This run uses the IHP SG13G2 PDK with a modified .lib file. The gates' delay, capacitance and power values were changed, so the results differ from those of the original IHP SG13G2. The other PDK files (.lef, .gds, wire RC) are unchanged.

File: config.mk
export PLATFORM = ihp-sg13g2
export DESIGN_NAME = lsu_ctrl
export DESIGN_NICKNAME = d
export VERILOG_FILES = /design/src/rtl/lsu_ctrl.sv
export SDC_FILE = /design/constraint.sdc
export NUM_CORES = 1
export LEC_CHECK = 0
export ABC_AREA = 1
export BUFFER_PORTS_ARGS = -buffer_cell sg13g2_buf_4
export CORE_ASPECT_RATIO = 1.25
export CORE_MARGIN = 20
export CORE_UTILIZATION = 49
export DETAILED_ROUTE_END_ITERATION = 12
export GPL_TIMING_DRIVEN = 0
export LIB_FILES = /design/modified/sg13g2_stdcell_typ_1p20V_25C.lib
export PLACE_DENSITY = 0.77
export SLEW_MARGIN = 20
export SYNTH_ARGS = -nofsm -noshare
export SYNTH_HDL_FRONTEND = slang
export SYNTH_SLANG_ARGS = --single-unit
File: constraint.sdc
create_clock -name clk -period 1.7 [get_ports clk]
set_input_delay 0.085 -clock clk [delete_from_list [all_inputs] [get_ports clk]]
set_output_delay 0.085 -clock clk [all_outputs]
set_load 0.03 [all_outputs]
File: src/rtl/lsu_ctrl.sv
// RV32I load/store unit: one request at a time, word-wide memory traffic,
// byte-lane extract/extend, read-modify-write for SB/SH, error response.
module lsu_ctrl #(
  parameter int unsigned TIMEOUT = 16,
  parameter int unsigned CNT_W   = 5
) (
  input  logic        clk,
  input  logic        rst_n,
  input  logic        req_valid,
  output logic        req_ready,
  input  logic        req_we,
  input  logic [2:0]  req_funct3,
  input  logic [31:0] req_addr,
  input  logic [31:0] req_wdata,
  output logic        resp_valid,
  output logic [31:0] resp_rdata,
  output logic        resp_err,
  output logic        memread,
  output logic        memwrite,
  output logic [31:0] addr,
  output logic [31:0] wr_data,
  output logic [2:0]  data_type,
  input  logic [31:0] out_data,
  input  logic        mem_rd_comp,
  input  logic        mem_wr_comp
);

  typedef enum logic [1:0] {
    S_IDLE,
    S_RD,
    S_WR,
    S_RESP
  } state_t;

  localparam logic [2:0] DT_WORD = 3'b010;

  state_t           r_state;
  logic             r_we;
  logic [2:0]       r_f3;
  logic [31:0]      r_addr;
  logic [31:0]      r_wdata;
  logic [31:0]      r_word;
  logic [CNT_W-1:0] r_cnt;

  logic             w_req_err;
  logic             w_timeout;
  logic [7:0]       w_byte;
  logic [15:0]      w_half;
  logic [31:0]      w_load_data;
  logic [31:0]      w_merged;

  // Request legality is judged on the live request so IDLE can route in one edge.
  always_comb begin
    w_req_err = 1'b0;
    if (req_we) begin
      if (req_funct3[2] || (req_funct3[1:0] == 2'b11))
        w_req_err = 1'b1;
    end else begin
      if ((req_funct3 == 3'b011) || (req_funct3 == 3'b110) || (req_funct3 == 3'b111))
        w_req_err = 1'b1;
    end
    if ((req_funct3[1:0] == 2'b01) && req_addr[0])
      w_req_err = 1'b1;
    if ((req_funct3[1:0] == 2'b10) && (req_addr[1:0] != 2'b00))
      w_req_err = 1'b1;
  end

  assign w_timeout = (r_cnt == CNT_W'(TIMEOUT - 1));

  always_comb begin
    w_byte = out_data[7:0];
    case (r_addr[1:0])
      2'd0: w_byte = out_data[7:0];
      2'd1: w_byte = out_data[15:8];
      2'd2: w_byte = out_data[23:16];
      2'd3: w_byte = out_data[31:24];
      default: w_byte = out_data[7:0];
    endcase
    w_half = r_addr[1] ? out_data[31:16] : out_data[15:0];
  end

  always_comb begin
    w_load_data = out_data;
    case (r_f3)
      3'b000:  w_load_data = {{24{w_byte[7]}}, w_byte};
      3'b100:  w_load_data = {24'h000000, w_byte};
      3'b001:  w_load_data = {{16{w_half[15]}}, w_half};
      3'b101:  w_load_data = {16'h0000, w_half};
      default: w_load_data = out_data;
    endcase
  end

  always_comb begin
    w_merged = out_data;
    if (r_f3[1:0] == 2'b00) begin
      case (r_addr[1:0])
        2'd0: w_merged[7:0]   = r_wdata[7:0];
        2'd1: w_merged[15:8]  = r_wdata[7:0];
        2'd2: w_merged[23:16] = r_wdata[7:0];
        2'd3: w_merged[31:24] = r_wdata[7:0];
        default: w_merged = out_data;
      endcase
    end else if (r_f3[1:0] == 2'b01) begin
      if (r_addr[1])
        w_merged[31:16] = r_wdata[15:0];
      else
        w_merged[15:0]  = r_wdata[15:0];
    end
  end

  // In RD/WR the first cycle only raises the strobe; completion is honoured
  // only while the strobe is already high.
  always_ff @(posedge clk or negedge rst_n) begin
    if (!rst_n) begin
      r_state    <= S_IDLE;
      r_we       <= 1'b0;
      r_f3       <= '0;
      r_addr     <= '0;
      r_wdata    <= '0;
      r_word     <= '0;
      r_cnt      <= '0;
      req_ready  <= 1'b1;
      resp_valid <= 1'b0;
      resp_rdata <= '0;
      resp_err   <= 1'b0;
      memread    <= 1'b0;
      memwrite   <= 1'b0;
      addr       <= '0;
      wr_data    <= '0;
      data_type  <= '0;
    end else begin
      case (r_state)
        S_IDLE: begin
          if (req_valid) begin
            r_we      <= req_we;
            r_f3      <= req_funct3;
            r_addr    <= req_addr;
            r_wdata   <= req_wdata;
            req_ready <= 1'b0;
            if (w_req_err) begin
              r_state    <= S_RESP;
              resp_valid <= 1'b1;
              resp_err   <= 1'b1;
              resp_rdata <= '0;
            end else if (req_we && (req_funct3 == 3'b010)) begin
              r_word  <= req_wdata;
              r_state <= S_WR;
            end else begin
              r_state <= S_RD;
            end
          end
        end

        S_RD: begin
          if (!memread) begin
            memread   <= 1'b1;
            addr      <= {r_addr[31:2], 2'b00};
            data_type <= DT_WORD;
            r_cnt     <= '0;
          end else if (mem_rd_comp) begin
            memread   <= 1'b0;
            addr      <= '0;
            data_type <= '0;
            if (r_we) begin
              r_word  <= w_merged;
              r_state <= S_WR;
            end else begin
              resp_rdata <= w_load_data;
              resp_valid <= 1'b1;
              resp_err   <= 1'b0;
              r_state    <= S_RESP;
            end
          end else if (w_timeout) begin
            memread    <= 1'b0;
            addr       <= '0;
            data_type  <= '0;
            resp_rdata <= '0;
            resp_valid <= 1'b1;
            resp_err   <= 1'b1;
            r_state    <= S_RESP;
          end else begin
            r_cnt <= r_cnt + 1'b1;
          end
        end

        S_WR: begin
          if (!memwrite) begin
            memwrite  <= 1'b1;
            addr      <= {r_addr[31:2], 2'b00};
            data_type <= DT_WORD;
            wr_data   <= r_word;
            r_cnt     <= '0;
          end else if (mem_wr_comp || w_timeout) begin
            memwrite   <= 1'b0;
            addr       <= '0;
            data_type  <= '0;
            wr_data    <= '0;
            resp_rdata <= '0;
            resp_valid <= 1'b1;
            resp_err   <= !mem_wr_comp;
            r_state    <= S_RESP;
          end else begin
            r_cnt <= r_cnt + 1'b1;
          end
        end

        S_RESP: begin
          resp_valid <= 1'b0;
          resp_err   <= 1'b0;
          resp_rdata <= '0;
          req_ready  <= 1'b1;
          r_state    <= S_IDLE;
        end

        default: begin
          r_state   <= S_IDLE;
          req_ready <= 1'b1;
        end
      endcase
    end
  end

endmodule
File: ihp-sg13g2_excerpts/config.mk
# Some lines of ihp-sg13g2/config.mk
# The design's config.mk overrides what is set with ?=.
export DONT_USE_CELLS += \
sg13g2_lgcp_1 \
sg13g2_sighold \
sg13g2_slgcp_1 \
sg13g2_dfrbp_2
export IO_PLACER_V ?= Metal2
export IO_PLACER_H ?= Metal3
export MIN_ROUTING_LAYER    ?= Metal2
export MAX_ROUTING_LAYER    ?= Metal5
File: ihp-sg13g2_excerpts/tech.lef
# Some lines of ihp-sg13g2/lef/sg13g2_tech.lef
LAYER Metal2
  TYPE ROUTING ;
  DIRECTION VERTICAL ;
  PITCH 0.48 ;
  WIDTH 0.20 ;
END Metal2
LAYER Metal3
  TYPE ROUTING ;
  DIRECTION HORIZONTAL ;
  PITCH 0.42 ;
  WIDTH 0.20 ;
END Metal3
LAYER Metal4
  TYPE ROUTING ;
  DIRECTION VERTICAL ;
  PITCH 0.48 ;
  WIDTH 0.20 ;
END Metal4
LAYER Metal5
  TYPE ROUTING ;
  DIRECTION HORIZONTAL ;
  PITCH 0.42 ;
  WIDTH 0.20 ;
END Metal5
# Some lines of ihp-sg13g2/lef/sg13g2_stdcell.lef
SITE CoreSite
  CLASS CORE ;
  SIZE 0.48 BY 3.78 ;
END CoreSite
File: ihp-sg13g2_excerpts/setRC.tcl
# Some lines of ihp-sg13g2/setRC.tcl
# kohm/um and pF/um, for estimates until the routed wires are extracted.
set_layer_rc -layer Metal2 -resistance 2.53519E-03 -capacitance 1.69121E-04
set_layer_rc -layer Metal3 -resistance 1.54329E-03 -capacitance 1.82832E-04
set_layer_rc -layer Metal4 -resistance 6.31424E-04 -capacitance 1.66454E-04
set_layer_rc -layer Metal5 -resistance 6.84051E-04 -capacitance 8.57431E-05
set_wire_rc -signal -resistance 2.07259E-03 -capacitance 1.73072E-04
set_wire_rc -clock -resistance 2.48603E-03 -capacitance 1.44812E-04
File: ihp-sg13g2_excerpts/modified/cells.lib
/* Modified .lib (not the original IHP SG13G2 values) */
/* An excerpt, not the whole library; the values are the modified ones that the flow read. It holds,
   for a selection of cell families, the type with the most instances after synthesis (run 1). Some
   cells of the worst setup path after synthesis (run 1) are included. Some of that path's arcs have
   their delay table, with only the index points near the path's slews and loads. Of an arc's
   conditions, only those that set its delay on the path are kept. The other tables are samples, cut
   to their first index points. Other cells, attributes and tables are omitted. */
/* /design/modified/sg13g2_stdcell_typ_1p20V_25C.lib (modified) */
library (sg13g2_stdcell_typ_1p20V_25C) {
  delay_model : table_lookup;
  capacitive_load_unit (1,pf);
  leakage_power_unit : "1pW";
  time_unit : "1ns";
  voltage_unit : "1V";
  nom_voltage : 1.2;
  power_lut_template (POWER_7x7ds1) {
    variable_1 : input_transition_time;
    variable_2 : total_output_net_capacitance;
  }
  lu_table_template (TIMING_DELAY_7x7ds1) {
    variable_1 : input_net_transition;
    variable_2 : total_output_net_capacitance;
  }
  power_lut_template (passive_POWER_7x1ds1) {
    variable_1 : input_transition_time;
  }
  cell (sg13g2_a21oi_1) {
    area : 9.072;
    cell_leakage_power : 109.898;
    pin (Y) {
      direction : "output";
      function : "!((A1*A2)+B1)";
    }
    pin (A1) {
      direction : "input";
      capacitance : 0.00198919;
    }
    pin (A2) {
      direction : "input";
      capacitance : 0.00201266;
    }
    pin (B1) {
      direction : "input";
      capacitance : 0.00189967;
    }
  }
  cell (sg13g2_a21oi_2) {
    area : 14.5152;
    pin (Y) {
      direction : "output";
      function : "!((A1*A2)+B1)";
      timing () {
        related_pin : "B1";
        timing_sense : negative_unate;
        timing_type : combinational;
        when : "(A1 * !A2)";
        cell_rise (TIMING_DELAY_7x7ds1) {
          index_1 ("0.0186, 0.0966, 0.174");
          index_2 ("0.001, 0.0468");
          values ( \
            "0.050651, 0.223269", \
            "0.0832284, 0.267667", \
            "0.102273, 0.310382" \
          );
        }
      }
    }
    pin (A1) {
      direction : "input";
      capacitance : 0.00383661;
    }
    pin (A2) {
      direction : "input";
      capacitance : 0.00401298;
    }
    pin (B1) {
      direction : "input";
      capacitance : 0.00372247;
    }
  }
  cell (sg13g2_buf_1) {
    area : 7.2576;
    cell_leakage_power : 72.8092;
    pin (X) {
      direction : "output";
      function : "A";
    }
    pin (A) {
      direction : "input";
      capacitance : 0.00181071;
    }
  }
  cell (sg13g2_buf_4) {
    area : 14.5152;
    pin (X) {
      direction : "output";
      function : "A";
      timing () {
        related_pin : "A";
        timing_sense : positive_unate;
        timing_type : combinational;
        cell_fall (TIMING_DELAY_7x7ds1) {
          index_1 ("0.0186, 0.0966");
          index_2 ("0.001, 0.0936, 0.156");
          values ( \
            "0.0724357, 0.146909, 0.187988", \
            "0.11582, 0.191464, 0.232725" \
          );
        }
      }
    }
    pin (A) {
      direction : "input";
      capacitance : 0.00296172;
    }
  }
  cell (sg13g2_dfrbpq_1) {
    area : 48.9888;
    cell_leakage_power : 500.306;
    pin (Q) {
      direction : "output";
      function : "IQ";
      timing () {
        related_pin : "CLK";
        timing_sense : non_unate;
        timing_type : rising_edge;
        cell_rise (TIMING_DELAY_7x7ds1) {
          index_1 ("0.0186, 0.0966");
          index_2 ("0.0234, 0.039");
          values ( \
            "0.288023, 0.344334", \
            "0.337613, 0.394074" \
          );
        }
      }
    }
    pin (CLK) {
      direction : "input";
      capacitance : 0.0026035;
      internal_power () {
        rise_power (passive_POWER_7x1ds1) {
          index_1 ("0.0186, 0.0966, 0.174");
          values ( \
            "0.0166807, 0.0160974, 0.0161372" \
          );
        }
      }
    }
    pin (D) {
      direction : "input";
      capacitance : 0.00133444;
    }
    pin (RESET_B) {
      direction : "input";
      capacitance : 0.00478146;
    }
    ff (IQ,IQN) {
      clear : "RESET_B'";
      clocked_on : "CLK";
      next_state : "D";
    }
  }
  cell (sg13g2_inv_1) {
    area : 5.4432;
    cell_leakage_power : 34.0217;
    pin (Y) {
      direction : "output";
      function : "!(A)";
      timing () {
        related_pin : "A";
        timing_sense : negative_unate;
        timing_type : combinational;
        cell_fall (TIMING_DELAY_7x7ds1) {
          index_1 ("0.0186, 0.0966, 0.174, 0.3294");
          index_2 ("0.001, 0.0234");
          values ( \
            "0.020878, 0.0757556", \
            "0.0416684, 0.123743", \
            "0.0529271, 0.15949", \
            "0.0671665, 0.212982" \
          );
        }
      }
    }
    pin (A) {
      direction : "input";
      capacitance : 0.00217926;
    }
  }
  cell (sg13g2_mux2_1) {
    area : 18.144;
    cell_leakage_power : 137.95;
    pin (X) {
      direction : "output";
      function : "(!S*A0)+(S*A1)";
      timing () {
        related_pin : "A0";
        timing_sense : positive_unate;
        timing_type : combinational;
        cell_rise (TIMING_DELAY_7x7ds1) {
          index_1 ("0.0186, 0.0966");
          index_2 ("0.001, 0.0234");
          values ( \
            "0.141528, 0.268037", \
            "0.205147, 0.332252" \
          );
        }
      }
    }
    pin (A0) {
      direction : "input";
      capacitance : 0.00261372;
    }
    pin (A1) {
      direction : "input";
      capacitance : 0.00271153;
    }
    pin (S) {
      direction : "input";
      capacitance : 0.00474729;
    }
  }
  cell (sg13g2_nand2_1) {
    area : 7.2576;
    cell_leakage_power : 47.1224;
    pin (Y) {
      direction : "output";
      function : "!(A*B)";
      internal_power () {
        related_pin : "B";
        rise_power (POWER_7x7ds1) {
          index_1 ("0.0186, 0.0966, 0.174");
          index_2 ("0.001, 0.0234");
          values ( \
            "0.00276214, 0.00297105", \
            "0.00254612, 0.00277829", \
            "0.00271086, 0.00269097" \
          );
        }
      }
    }
    pin (A) {
      direction : "input";
      capacitance : 0.00216445;
    }
    pin (B) {
      direction : "input";
      capacitance : 0.00223359;
    }
  }
  cell (sg13g2_nand2_2) {
    area : 10.8864;
    pin (Y) {
      direction : "output";
      function : "!(A*B)";
      timing () {
        related_pin : "A";
        timing_sense : negative_unate;
        timing_type : combinational;
        cell_fall (TIMING_DELAY_7x7ds1) {
          index_1 ("0.0186, 0.0966");
          index_2 ("0.001, 0.0468, 0.078");
          values ( \
            "0.0341436, 0.158039, 0.239832", \
            "0.059857, 0.208959, 0.291745" \
          );
        }
      }
    }
    pin (A) {
      direction : "input";
      capacitance : 0.00419372;
    }
    pin (B) {
      direction : "input";
      capacitance : 0.00428485;
    }
  }
  cell (sg13g2_nor2b_1) {
    area : 9.072;
    cell_leakage_power : 67.7342;
    pin (Y) {
      direction : "output";
      function : "!(A+!B_N)";
      timing () {
        related_pin : "A";
        timing_sense : negative_unate;
        timing_type : combinational;
        cell_rise (TIMING_DELAY_7x7ds1) {
          index_1 ("0.0186, 0.0966");
          index_2 ("0.001, 0.0234");
          values ( \
            "0.0586345, 0.279026", \
            "0.0967018, 0.337578" \
          );
        }
      }
    }
    pin (A) {
      direction : "input";
      capacitance : 0.0026896;
    }
    pin (B_N) {
      direction : "input";
      capacitance : 0.00208466;
    }
  }
  cell (sg13g2_o21ai_1) {
    area : 9.072;
    cell_leakage_power : 97.5128;
    pin (Y) {
      direction : "output";
      function : "!((A1+A2)*B1)";
      timing () {
        related_pin : "A1";
        timing_sense : negative_unate;
        timing_type : combinational;
        cell_rise (TIMING_DELAY_7x7ds1) {
          index_1 ("0.0186, 0.0966");
          index_2 ("0.001, 0.0234");
          values ( \
            "0.104273, 0.348858", \
            "0.148743, 0.39941" \
          );
        }
      }
      internal_power () {
        related_pin : "B1";
        rise_power (POWER_7x7ds1) {
          index_1 ("0.0186, 0.0966, 0.174");
          index_2 ("0.001, 0.0234, 0.039");
          values ( \
            "0.00229577, 0.00299195, 0.00298162", \
            "0.00208786, 0.002672, 0.00272482", \
            "0.00228886, 0.0024759, 0.00266074" \
          );
        }
      }
    }
    pin (A1) {
      direction : "input";
      capacitance : 0.00232637;
    }
    pin (A2) {
      direction : "input";
      capacitance : 0.00230501;
    }
    pin (B1) {
      direction : "input";
      capacitance : 0.00221464;
    }
  }
  cell (sg13g2_tielo) {
    area : 7.2576;
    cell_leakage_power : 43.9645;
    pin (L_LO) {
      direction : "output";
      function : "0";
    }
  }
}
The following results are with the modified .lib, not the original.
# After elaboration in Yosys (flattened, before gate mapping)
# Cells that the tools add are included.
# Widths: inputs -> output; s select.
[op_classes]
n_mux = 81
reduce_logical = 24
add_sub_neg = 1
n_eq_ne = 35
[op_table]
columns = ["operator", "count"]
rows = [
  ["$mux 32", 20],
  ["$pmux 32 s4", 2],
  ["$pmux 32 s2", 2],
  ["$mux 16", 3],
  ["$mux 8", 4],
  ["$pmux 8 s4", 1],
  ["$mux 1", 25],
  ["$mux 5", 5],
  ["$ne 2x2->1 const B", 9],
  ["$ne 3x3->1 const B", 6],
  ["$mux 2", 8],
  ["$mux 3", 5],
  ["$reduce_and 7->1", 2],
  ["$eq 2x2->1 const B", 6],
  ["$eq 3x3->1 const B", 4],
  ["$pmux 5 s2", 1],
  ["$eq 2x1->1 const B", 4],
  ["$pmux 1 s4", 2],
  ["$pmux 2 s4", 1],
  ["$reduce_bool 2->1", 4],
  ["$eq 3x2->1 const B", 2],
  ["$logic_not 2->1", 3],
  ["$pmux 3 s2", 1],
  ["$reduce_and 2->1", 3],
  ["other kinds (13)", 18],
]
[totals]
inputBits = 105
regBits = 195
output_inout_bits = 104

# Longest topological paths before layout
# Gate-level depths: netlist (run 1).
[depth]
ltp_word = 10
ltp_mapped = 13

# Worst setup path before layout (run 1)
# No wires, ideal clock.
[synth_path]
kind = "register to register"
start = "reg memwrite"
end = "reg resp_rdata[5]"
path_slack_ns = 0.345
setup_ns = 0.155
arrival_time_ns = 1.200
synth_period_minus_slack_ns = 1.355
path_stages_with_launch = 12
path_cell_list = "dfrbpq_1 -> inv_1 -> nand2_1 -> buf_2 -> inv_1 -> a21oi_2 -> nand4_1 -> buf_4 -> inv_8 -> buf_16 -> nand2_2 -> nand2_2"
[synth_between]
elab_chain_len = 2
[synth_lines]
columns = ["item", "line", "rtl"]
rows = [
  ["from (decl)", "19", "output logic memwrite,"],
  ["from (signal assigned)", "127", "memwrite <= 1'b0;"],
  ["from (signal assigned)", "188", "memwrite <= 1'b1;"],
  ["from (signal assigned)", "194", "memwrite <= 1'b0;"],
  ["$ne 2x2->1 (no line)", "--", ""],
  ["$reduce_and 7->1 (no line)", "--", ""],
  ["to (signal assigned)", "168", "resp_rdata <= w_load_data;"],
  ["to (decl)", "16", "output logic [31:0] resp_rdata,"],
]
# No other way between the ends.
# A chain may end at the register's enable or synchronous reset.

# Final worst setup path (run 1)
[layout_path]
start = "reg r_state[0]"
end = "reg addr[25]"
[layout_between]
elab_chain_len = 3
[layout_lines]
columns = ["item", "line", "rtl"]
rows = [
  ["from (decl)", "37", "state_t r_state;"],
  ["from (signal assigned)", "115", "r_state <= S_IDLE;"],
  ["from (signal assigned)", "141", "r_state <= S_RESP;"],
  ["from (signal assigned)", "147", "r_state <= S_WR;"],
  ["$eq 2x1->1 / $eq 2x2->1 (equally long branches)", "132", "case (r_state)"],
  ["$ne 4x4->1 (no line), or another cell as far along", "--", ""],
  ["$reduce_and 3->1 (no line)", "--", ""],
  ["to (signal assigned)", "157", "addr <= {r_addr[31:2], 2'b00};"],
  ["to (signal assigned)", "189", "addr <= {r_addr[31:2], 2'b00};"],
  ["to (decl)", "20", "output logic [31:0] addr,"],
]
# Parallel ways exist; a longest one is shown, timed or not.

# Use of the excerpt's cells after synthesis (run 1)
[synth_cells_by_type]
columns = ["lib_cell", "count", "total_area_um2"]
rows = [
  ["nand2_1", 245, 1778.1],
  ["dfrbpq_1", 191, 9356.9],
  ["inv_1", 176, 958.0],
  ["o21ai_1", 150, 1360.8],
  ["a21oi_1", 97, 880.0],
  ["nand2_2", 74, 805.6],
  ["mux2_1", 40, 725.8],
  ["buf_1", 32, 232.2],
  ["buf_4", 12, 174.2],
  ["nor2b_1", 2, 18.1],
  ["a21oi_2", 1, 14.5],
  ["tielo", 1, 7.3],
  ["other types (13)", 119, 1330.7],
  ["total", 1140, 17642.2],
]

# Worst setup path after synthesis (run 1), arc by arc
# No wires, ideal clock.
[synth_path_start]
kind = "register to register"
launch_clock_arrival_ns = 0.0000
[synth_arcs]
columns = ["lib_cell", "pins", "edge_in_out", "input_slew_ns", "load_pF", "cell_delay_ns", "t_out_ns"]
rows = [
  ["dfrbpq_1", "CLK to Q", "rise to rise", 0.0000, 0.0369, 0.3248, 0.3248],
  ["inv_1", "A to Y", "rise to fall", 0.2042, 0.0044, 0.0731, 0.3979],
  ["nand2_1", "B to Y", "fall to rise", 0.0534, 0.0021, 0.0512, 0.4490],
  ["buf_2", "A to X", "rise to rise", 0.0361, 0.0126, 0.0954, 0.5445],
  ["inv_1", "A to Y", "rise to fall", 0.0442, 0.0036, 0.0352, 0.5797],
  ["a21oi_2", "B1 to Y", "fall to rise", 0.0239, 0.0136, 0.1008, 0.6804],
  ["nand4_1", "C to Y", "rise to fall", 0.1129, 0.0028, 0.1521, 0.8326],
  ["buf_4", "A to X", "fall to fall", 0.0942, 0.0455, 0.1508, 0.9834],
  ["inv_8", "A to Y", "fall to rise", 0.0586, 0.0504, 0.0476, 1.0311],
  ["buf_16", "A to X", "rise to rise", 0.0415, 0.0426, 0.0874, 1.1184],
  ["nand2_2", "A to Y", "rise to fall", 0.0296, 0.0041, 0.0465, 1.1649],
  ["nand2_2", "A to Y", "fall to rise", 0.0502, 0.0013, 0.0350, 1.1999],
]
[synth_capture]
arrival_time_ns = 1.1999
required_time_ns = 1.5445
path_slack_ns = 0.3446

The following results are with the modified .lib, not the original.
==> flow_summary.toml, run 1 <==
[status]
status = "complete, but fails checks"
violations = "max-fanout violations"

[worst_hold_path]
min_to = "resp_rdata[25]"
hp-class = "in2reg"
min-delay-start = "out_data[25]"
holdPathStages = 5

[drt]
drt-total-wl_um = 47020
dr_total_vias = 9608
viasPerCell = 6.024
drcViolationCount = 0
metal4_length_um = 3717
wl_metal3_um = 19710
drtIter0Drc = 676
wire_per_inst_um = 29.48
metal2_length_um = 23580
firstDrtPassIters = 5
ant_nets = 0

[worst_setup_path]
arrival_ns = 1.84
crit_chain = "inv_1 > nand2_2 > inv_2 > nand2_2 > buf_8 > inv_1 > a21oi_2 > nand2_2 > buf_8 > buf_4 > buf_8 > nand3_1 > o21ai_1"
r2r-start = "r_state[0]"
r2r_end = "addr[25]"
crit_required_ns = 1.87
cp-end-kind = "flip-flop"
slowest_delay_ns = 0.25
crit_path_start_kind = "flip-flop"
cp_top_family = "buffers and inverters"
path_buf_inv = 7
crit_slowest_cell = "dfrbpq_2"
r2r_slack_ns = 0.03
critPathMaxFanout = 8
critPathKind = "reg2reg"
rr_worst_depth = 13

[floorplanning]
tap_cells = 0
die_x_um = 209.7
ios = 209
die-area_um2 = 52880
rows = 55
start_util = 0.5008
die_h_um = 252.2
core_um2 = 35230

[sta]
period_needed_ns = 1.672
maxSlewViolCount = 0
max_freq_mhz = 598.0
drv_fanout = 1
hold_viol_final = 0
finalClockSkew_ns = 0.008591
rsz0062_at_grt = "true"
timing.hold.ws_ns = 0.01792
worst_pin_slew_ns = 0.2911
setup_viol = 0
slew_headroom = 0.8839
final_critical_path_setup_slack_ns = 0.02777
timing.final.crit_share = 0.9837

[global_routing]
track_usage = 0.1163
antenna_found_initial = 0
grt_pass1_wl_um = 69780
grt_max_degree = 17
grt_pass1_vias = 9545
grt-ovfl-total = 0

[synth]
ys_top_cells_by_area = "dfrbpq_1 (53%), nand2_1 (10%), o21ai_1 (7.7%)"
avgSynthCellArea_um2 = 15.48
ys_types = 25
synthCells = 1140
synth-seq-cells = 191
synth_top_area_frac = 0.5304
ys_seq_area_frac = 0.5304
synth_area_um2 = 17640
ys_warn_count = 1
yosysTopAreaCell = "dfrbpq_1"

[final_layout]
antenna_cells = 0
area_delta_synth_final_pct = 42.03
finalNonFillerCells = 1595
nets = 1701
fillCellCount = 1517
final_cell_mix = "nand2_1 (223), buf_4 (220), dfrbpq_1 (187), inv_1 (170), o21ai_1 (150)"
final_common_cell = "nand2_1"
drive_gt1_frac = 0.2903

[power_and_ir_drop]
p_int_uw = 20820
pwr-share-comb = 0.341
power_uw = 27120
pwr-share-seq = 0.504
p_switching_uw = 6294
powerDensity_nw_per_um2 = 1082
clkPwrFrac = 0.155
p_leak_uw = 0.6656
p_sw_frac = 0.2321
peakVddDrop_mv = 14.83

[placement]
port_buffers = 204
dp_hpwl_um = 34690
place_congestion = 0.5685
dpl_worst_slack_ns = -0.4563
place_inst = 1439

[clock_network]
htreeDepth = 5
clkSinkCount = 191
clk_latency_ns = 0.41
cts_inserted_buffers = 49
cts_tree = "done"
clk_pin_slew_ns = 0.04
cts_max_path_buffers = 3
cts_root_buf = "buf_8"

[job]
max-cap-violations = 0
==> repair_timing <==
item	4_1_cts	5_1_grt
setup buffers	21	21
hold buffers	71	2
setup endpoints to repair	131	128
pin swaps	17	31
resized for setup	64	104
endpoints found under the hold margin	79	2
==> area by class of cell <==
class | instances | area (µm²) | share of cell area
sequential | 191 | 9364 | 0.3737
tie | 4 | 29.03 | 0.001158
clock buffer | 50 | 1519 | 0.06060
multi-input combinational | 695 | 6584 | 0.2628
buffer | 68 | 912.6 | 0.03642
timing repair buffer | 406 | 5607 | 0.2237
inverter | 181 | 1043 | 0.04163
==> state kept, by name, indices dropped and copies added, names as in the netlist, 2 cells and up <==
name,count
wr_data,32
r_addr,32
r_cnt,5
resp_rdata,32
r_f3,3
r_word,32
addr,30
r_state,2
r_wdata,16
==> how the worst max path moves through the flow <==
| stage | startpoint | endpoint | slack [ns] | cells past startpoint |
|---|---|---|---|---|
| 6_report | r_state[0] | addr[25] | 0.03 | 13 |
| 2_1_floorplan | memwrite | resp_rdata[5] | 0.34 | 11 |
| 3_3_place_gp | rst_n | addr[25] | -0.16 | 1 |
| 4_1_cts | r_state[1] | r_word[18] | 0.002 | 12 |
| 5_1_grt | r_addr[0] | resp_rdata[29] | -0.05 | 14 |
| 3_5_place_dp | r_addr[1] | resp_rdata[10] | -0.46 | 15 |
==> worst min-delay path: stages <==
cell,delay [ns]
buf_4,0.07
nand2_1,0.05
a21oi_2,0.07
nand2_2,0.05
nand2_2,0.04
==> stage by stage <==
stage          setup TNS (ns)  area [µm²]  utilization
6_report                    0       25060       0.7114
5_1_grt               -0.8823       25060       0.7114
4_1_cts                     0       24380       0.6920
3_5_place_dp           -37.17       21290       0.6045
3_3_place_gp           -13.86       20630       0.5855
2_1_floorplan               0       17670            -
==> kinds of logic (layout without fill, tap and decap cells) <==
| group | Yosys count | in the layout | share of synthesized area |
|---|---|---|---|
| other | 1 | 4 | 0.0004114 |
| and+or+nand+nor | 378 | 378 | 0.1773 |
| AOI/OAI and AO/OA | 277 | 277 | 0.1459 |
| buffers and inverters | 253 | 705 | 0.1049 |
| muxes | 40 | 40 | 0.04114 |
| DFF | 191 | 191 | 0.5304 |
==> power by group through the flow <==
stage                     clock, µW  sequential, µW  combinational [µW]
after floorplan                   0           14200                4170
after global placement            0           13700                7020
after detailed placement          0           13700                7550
after CTS                      4190           13600                8150
after global routing           4380           13800                9950
final                          4200           13700                9250
==> routing by layer <==
| metal | vias to the layer above | global-route usage | part of all wire |
|---|---|---|---|
| Metal3 | 440 | 0.1731 | 0.42 |
| Metal1 | 4709 | - | - |
| Metal5 | - | 0 | 0.000085 |
| Metal4 | 6 | 0.008551 | 0.079 |
| Metal2 | 4453 | 0.2979 | 0.50 |
==> synthesized netlist by cell type <==
cell type and count:
nand2_1 245, dfrbpq_1 191, inv_1 176, o21ai_1 150, a21oi_1 97, nand2_2 74, nand3_1 42, mux2_1 40
buf_1 32, a22oi_1 28, buf_2 20, buf_4 12, nand2b_1 6, nand4_1 6, buf_8 5, buf_16 3
inv_2 3, nor2_1 2, nor2b_1 2, a21oi_2 1, a221oi_1 1, inv_4 1, inv_8 1, nor2_2 1
tielo 1
(Power assumes the default switching activity.)
==> inputs of run 2 (changes only) <==
--- a/config.mk
+++ b/config.mk
@@ -5,7 +5,6 @@
 export SDC_FILE = /design/constraint.sdc
 export NUM_CORES = 1
 export LEC_CHECK = 0
-export ABC_AREA = 1
 export BUFFER_PORTS_ARGS = -buffer_cell sg13g2_buf_4
 export CORE_ASPECT_RATIO = 1.25
 export CORE_MARGIN = 20
@@ -13,7 +12,7 @@
 export DETAILED_ROUTE_END_ITERATION = 12
 export GPL_TIMING_DRIVEN = 0
 export LIB_FILES = /design/modified/sg13g2_stdcell_typ_1p20V_25C.lib
-export PLACE_DENSITY = 0.77
+export PLACE_DENSITY = 0.78
 export SLEW_MARGIN = 20
 export SYNTH_ARGS = -nofsm -noshare
 export SYNTH_HDL_FRONTEND = slang
==> constraint.sdc (replaced) <==
create_clock -name clk -period 1.7 [get_ports clk]
set_input_delay 0.34 -clock clk [delete_from_list [all_inputs] [get_ports clk]]
set_output_delay 0.34 -clock clk [all_outputs]
set_load 0.03 [all_outputs]
The following results are with the modified .lib, not the original.
==> flow_summary.toml, run 2 <==
[status]
status = "complete, but fails checks"
violations = "max-fanout violations, negative setup slack"

[clock_network]
postCtsHoldBufs = 0
cts_max_path_buffers = 3
cts_inserted_buffers = 49
clkSinkCount = 191
clk_latency_ns = 0.41
clk_pin_slew_ns = 0.03
cts_tree = "done"
htreeDepth = 5
cts_root_buf = "buf_8"

[drt]
drcViolationCount = 0
metal4_length_um = 2506
firstDrtPassIters = 4
viasPerCell = 6.413
drtIter0Drc = 658
ant_nets = 0
wl_metal3_um = 18160
metal2_length_um = 23100
dr_total_vias = 8485
wire_per_inst_um = 33.12
drt-total-wl_um = 43810

[floorplanning]
tap_cells = 0
core_um2 = 34190
die_h_um = 250.2
die-area_um2 = 52080
die_x_um = 208.2
ios = 209
rows = 54
start_util = 0.5065

[sta]
finalClockSkew_ns = 0.005419
period_needed_ns = 1.999
tns_ns = -12.24
worst_pin_slew_ns = 0.4306
hold_viol_final = 0
timing.final.crit_share = 1.176
rsz0062_at_grt = "true"
setup_viol = 72
max_freq_mhz = 500.2
slew_headroom = 0.8283
drv_fanout = 1
final_critical_path_setup_slack_ns = -0.2991
maxSlewViolCount = 0

[placement]
dp_hpwl_um = 33940
port_buffers = 194
dpl_worst_slack_ns = -0.9424
placed_area_um2 = 20850
place_congestion = 0.5274

[worst_setup_path]
crit_path_start_kind = "flip-flop"
crit_required_ns = 1.95
r2r_end = "resp_rdata[24]"
crit_chain = "nor2b_2 > buf_4 > buf_16 > a221oi_1 > o21ai_1 > or2_1 > buf_8 > buf_16 > buf_16 > buf_16 > buf_16 > a21o_1"
path_buf_inv = 7
rr_worst_depth = 12
r2r-start = "r_state[0]"
slowest_delay_ns = 0.29
cp.depth = 12
cp-end-kind = "flip-flop"
arrival_ns = 2.25
cp_top_family = "buffers and inverters"
r2r_slack_ns = -0.30
critPathMaxFanout = 8
critPathKind = "reg2reg"
cp_common_cell = "buf_16"
crit_slowest_cell = "or2_1"

[synth]
synth-seq-cells = 191
ys_types = 32
synth_area_um2 = 17320
synthCells = 946
synthFlopType = "dfrbpq_1"
avgSynthCellArea_um2 = 18.31
yosysTopAreaCell = "dfrbpq_1"
synth.top_cells.by_count = "dfrbpq_1 (191), o21ai_1 (114), mux2_1 (90)"
synth.most_common_cell = "dfrbpq_1"
ys_top_cells_by_area = "dfrbpq_1 (54%), mux2_1 (9.4%), o21ai_1 (6.0%)"
ys_warn_count = 1
ys_seq_area_frac = 0.5403
synth_top_area_frac = 0.5403

[global_routing]
grt_max_degree = 17
grt-ovfl-total = 0
antenna_found_initial = 0
grt_pass1_wl_um = 64630
grt_pass1_vias = 8702
track_usage = 0.1112

[final_layout]
antenna_cells = 0
area_delta_synth_final_pct = 35.96
stdcell_area_um2 = 23550
fillCellCount = 1516
finish.utilization = 0.6886
drive_gt1_frac = 0.2963
nets = 1428
final_cell_mix = "buf_4 (221), dfrbpq_1 (187), buf_1 (135), o21ai_1 (114), mux2_1 (90)"
final_common_cell = "buf_4"

[worst_hold_path]
min_to = "r_addr[21]"
min-delay-start = "req_addr[21]"
hp-class = "in2reg"
holdPathStages = 2

[power_and_ir_drop]
powerDensity_nw_per_um2 = 1127
power_uw = 26540
p_leak_uw = 0.6716
peakVddDrop_mv = 15.90

[job]
max-cap-violations = 0
## run 2: cell count changes in the layout (fill, tap and decap cells not counted), sizes merged, moves of 50 or more
cell / before / now
nand2: 319 / 78
inv: 181 / 49
dlygate4sd3: 70 / 0
a21o: 0 / 67
a21oi: 98 / 33
nor2b: 2 / 58
mux2: 40 / 90
## run 2: worst reg2reg max path, stage by stage, from the launching register on
cell and delay, ns:
dfrbpq_2 0.24, nor2b_2 0.14, buf_4 0.10, buf_16 0.09
a221oi_1 0.19, o21ai_1 0.19, or2_1 0.29, buf_8 0.12
buf_16 0.09, buf_16 0.09, buf_16 0.09, buf_16 0.08
a21o_1 0.15
## run 2: worst max path at each step
stage / start / end / slack (ns)
2_1_floorplan: r_state[1] / resp_rdata[0] / -0.03
5_1_grt: r_state[0] / resp_rdata[24] / -0.40
6_report: r_state[0] / resp_rdata[24] / -0.30
4_1_cts: r_state[0] / resp_rdata[6] / -0.25
3_5_place_dp: r_state[0] / resp_rdata[15] / -0.94
3_3_place_gp: rst_n / addr[20] / -0.42
## run 2: metrics by stage
step	hold WS, ns	instances
2_1_floorplan	0.3068	949
3_3_place_gp	0.3193	1143
3_5_place_dp	0.3302	1238
4_1_cts	0.2036	1320
5_1_grt	0.1918	1323
6_report	0.2313	1323
## run 2: cell type report
type	instances	area, µm²	area share
timing repair buffer	331	4409	0.1873
clock buffer	51	1526	0.06481
inverter	49	268.5	0.01140
buffer	93	1081	0.04593
tie	4	29.03	0.001233
multi-input combinational	604	6867	0.2917
sequential	191	9364	0.3977
## run 2: where the power goes
group	total, µW	switching, µW	internal [µW]
clock	4180	1280	2900
combinational	9000	3830	5170
sequential	13400	526	12800
## run 2: logic make-up after synthesis
family / count (synthesis) / share of synthesized area
DFF: 191 / 0.5403
buffers and inverters: 150 / 0.07167
muxes: 92 / 0.09870
other: 1 / 0.0004191
and+or+nand+nor: 246 / 0.1256
AOI/OAI and AO/OA: 266 / 0.1633
## run 2: layer usage
layer	share of wire	track usage	up-vias
Metal5	0.0010	0	-
Metal3	0.41	0.1646	322
Metal2	0.53	0.2898	3973
Metal1	-	-	4179
Metal4	0.057	0.003657	11
## run 2: what timing repair did
item,4_1_cts,5_1_grt
setup buffers,41,7
cloned,0,0
pin swaps,36,11
gates resized for setup,132,43
setup endpoints to repair,176,161
==> inputs of run 3 (changes only) <==
==> constraint.sdc (replaced) <==
create_clock -name clk -period 2.4 [get_ports clk]
set_input_delay 0.48 -clock clk [delete_from_list [all_inputs] [get_ports clk]]
set_output_delay 0.48 -clock clk [all_outputs]
set_load 0.03 [all_outputs]
The following results are with the modified .lib, not the original.
==> flow_summary.toml, run 3 (synthesis results as in run 2) <==
[status]
status = "complete, but fails checks"
violations = "max-fanout violations"

[floorplanning]
start_util = 0.5065
ios = 209
die_h_um = 250.2
core_um2 = 34190
tap_cells = 0
die_x_um = 208.2
rows = 54
die-area_um2 = 52080

[placement]
placed_area_um2 = 20850
dp_hpwl_um = 34370
dpl_worst_slack_ns = -0.4959
place_inst = 1238
place_congestion = 0.5386
port_buffers = 194

[power_and_ir_drop]
clkPwrFrac = 0.165
pwr-share-seq = 0.525
p_sw_frac = 0.2128
power_uw = 18000
powerDensity_nw_per_um2 = 801.9
p_int_uw = 14170
pwr-share-comb = 0.310
p_leak_uw = 0.7039
peakVddDrop_mv = 19.97
p_switching_uw = 3831

[worst_setup_path]
critPathKind = "reg2reg"
cp-end-kind = "flip-flop"
arrival_ns = 2.54
critPathMaxFanout = 8
crit_required_ns = 2.65
crit_path_start_kind = "flip-flop"

[global_routing]
track_usage = 0.1106
grt_max_degree = 17
grt-ovfl-total = 0
antenna_found_initial = 0
grt_pass1_vias = 8642
grt_pass1_wl_um = 64430

[drt]
drcViolationCount = 0
drt-total-wl_um = 43240
dr_total_vias = 8417
drtIter0Drc = 510
wire_per_inst_um = 33.47
ant_nets = 0
viasPerCell = 6.515
firstDrtPassIters = 5

[sta]
slew_headroom = 0.8290
setup_viol = 0
final_critical_path_setup_slack_ns = 0.1106
worst_pin_slew_ns = 0.4288
hold_viol_final = 0
timing.hold.ws_ns = 0.3496
drv_fanout = 1
rsz0062_at_grt = "false"
period_needed_ns = 2.289
timing.final.crit_share = 0.9539
finalClockSkew_ns = 0.01185
maxSlewViolCount = 0
max_freq_mhz = 436.8

[clock_network]
clk_latency_ns = 0.41
htreeDepth = 5
clkSinkCount = 191
cts_max_path_buffers = 3
cts_inserted_buffers = 49
cts_root_buf = "buf_8"
postCtsHoldBufs = 0
clk_pin_slew_ns = 0.03
cts_tree = "done"

[worst_hold_path]
hp-class = "reg2reg"

[final_layout]
final_cell_mix = "buf_4 (200), dfrbpq_1 (190), buf_1 (166), o21ai_1 (114), mux2_1 (90)"
finalNonFillerCells = 1292
area_delta_synth_final_pct = 29.62
antenna_cells = 0
stdcell_area_um2 = 22450
nets = 1398
drive_gt1_frac = 0.2276
fillCellCount = 1604
final_common_cell = "buf_4"

[job]
max-cap-violations = 0
[run 3: cell types whose count changed in the layout (fill, tap and decap cells not counted), sizes merged]
| cell | previous run | this run |
|---|---|---|
| buf | 475 | 444 |
[run 3: per-layer routing]
layer	global-route usage	up-vias	routed length, µm
Metal5	0	-	17
Metal4	0.005443	6	2029
Metal3	0.1672	296	18520
Metal2	0.2822	3982	22670
Metal1	-	4133	-
[run 3: power by group through the flow]
stage / combinational [µW] / sequential, µW / clock (µW)
floorplan: 3230 / 9830 / 0
global placement: 5110 / 9500 / 0
detailed placement: 5420 / 9510 / 0
CTS: 5490 / 9460 / 2990
global route: 5990 / 9540 / 3130
finish: 5580 / 9450 / 2970
[run 3: worst max-delay path, stage by stage (launching register included)]
cell	delay (ns)
dfrbpq_2	0.25
buf_16	0.09
buf_4	0.10
nor2b_2	0.15
buf_1	0.09
a221oi_1	0.18
o21ai_1	0.17
buf_8	0.13
buf_8	0.09
or2_1	0.22
buf_8	0.12
buf_16	0.08
buf_8	0.10
buf_8	0.09
buf_2	0.11
a21o_1	0.16
[run 3: what timing repair did]
| item | in CTS | in global routing |
|---|---|---|
| pin swaps | 2 | 4 |
| setup buffers | 1 | 3 |
| hold endpoints to repair | 0 | 0 |
| setup endpoints to repair | 27 | 18 |
| gates resized for setup | 9 | 5 |
[run 3: area by class of cell]
| type | instances | area, µm² | share of cell area |
|---|---|---|---|
| Inverter | 49 | 268.5 | 0.01196 |
| Buffer | 101 | 972.5 | 0.04332 |
| Multi-Input combinational cell | 604 | 6713 | 0.2991 |
| Clock buffer | 50 | 1519 | 0.06765 |
| Sequential cell | 191 | 9359 | 0.4169 |
| Tie cell | 4 | 29.03 | 0.001293 |
| Timing Repair Buffer | 293 | 3587 | 0.1598 |
[run 3: through the flow]
stage / util / TNS [ns]
4_1_cts: 0.6549 / 0
3_3_place_gp: 0.5895 / 0
5_1_grt: 0.6565 / 0
6_report: 0.6565 / 0
2_1_floorplan: - / 0
3_5_place_dp: 0.6096 / -10.55
[run 3: worst paths after layout]
check                                start        endpoint  slack [ns]  depth (start not counted)
worst max-delay path            r_state[1]  resp_rdata[17]        0.11                         15
worst min-delay path              r_cnt[4]        r_cnt[4]        0.35                          2
worst max register to register  r_state[1]  resp_rdata[17]        0.11                         15
worst min register to register    r_cnt[4]        r_cnt[4]        0.35                          2
max in group asynchronous            rst_n       r_addr[6]        0.69                          6
min in group asynchronous            rst_n      r_addr[15]        0.78                          3
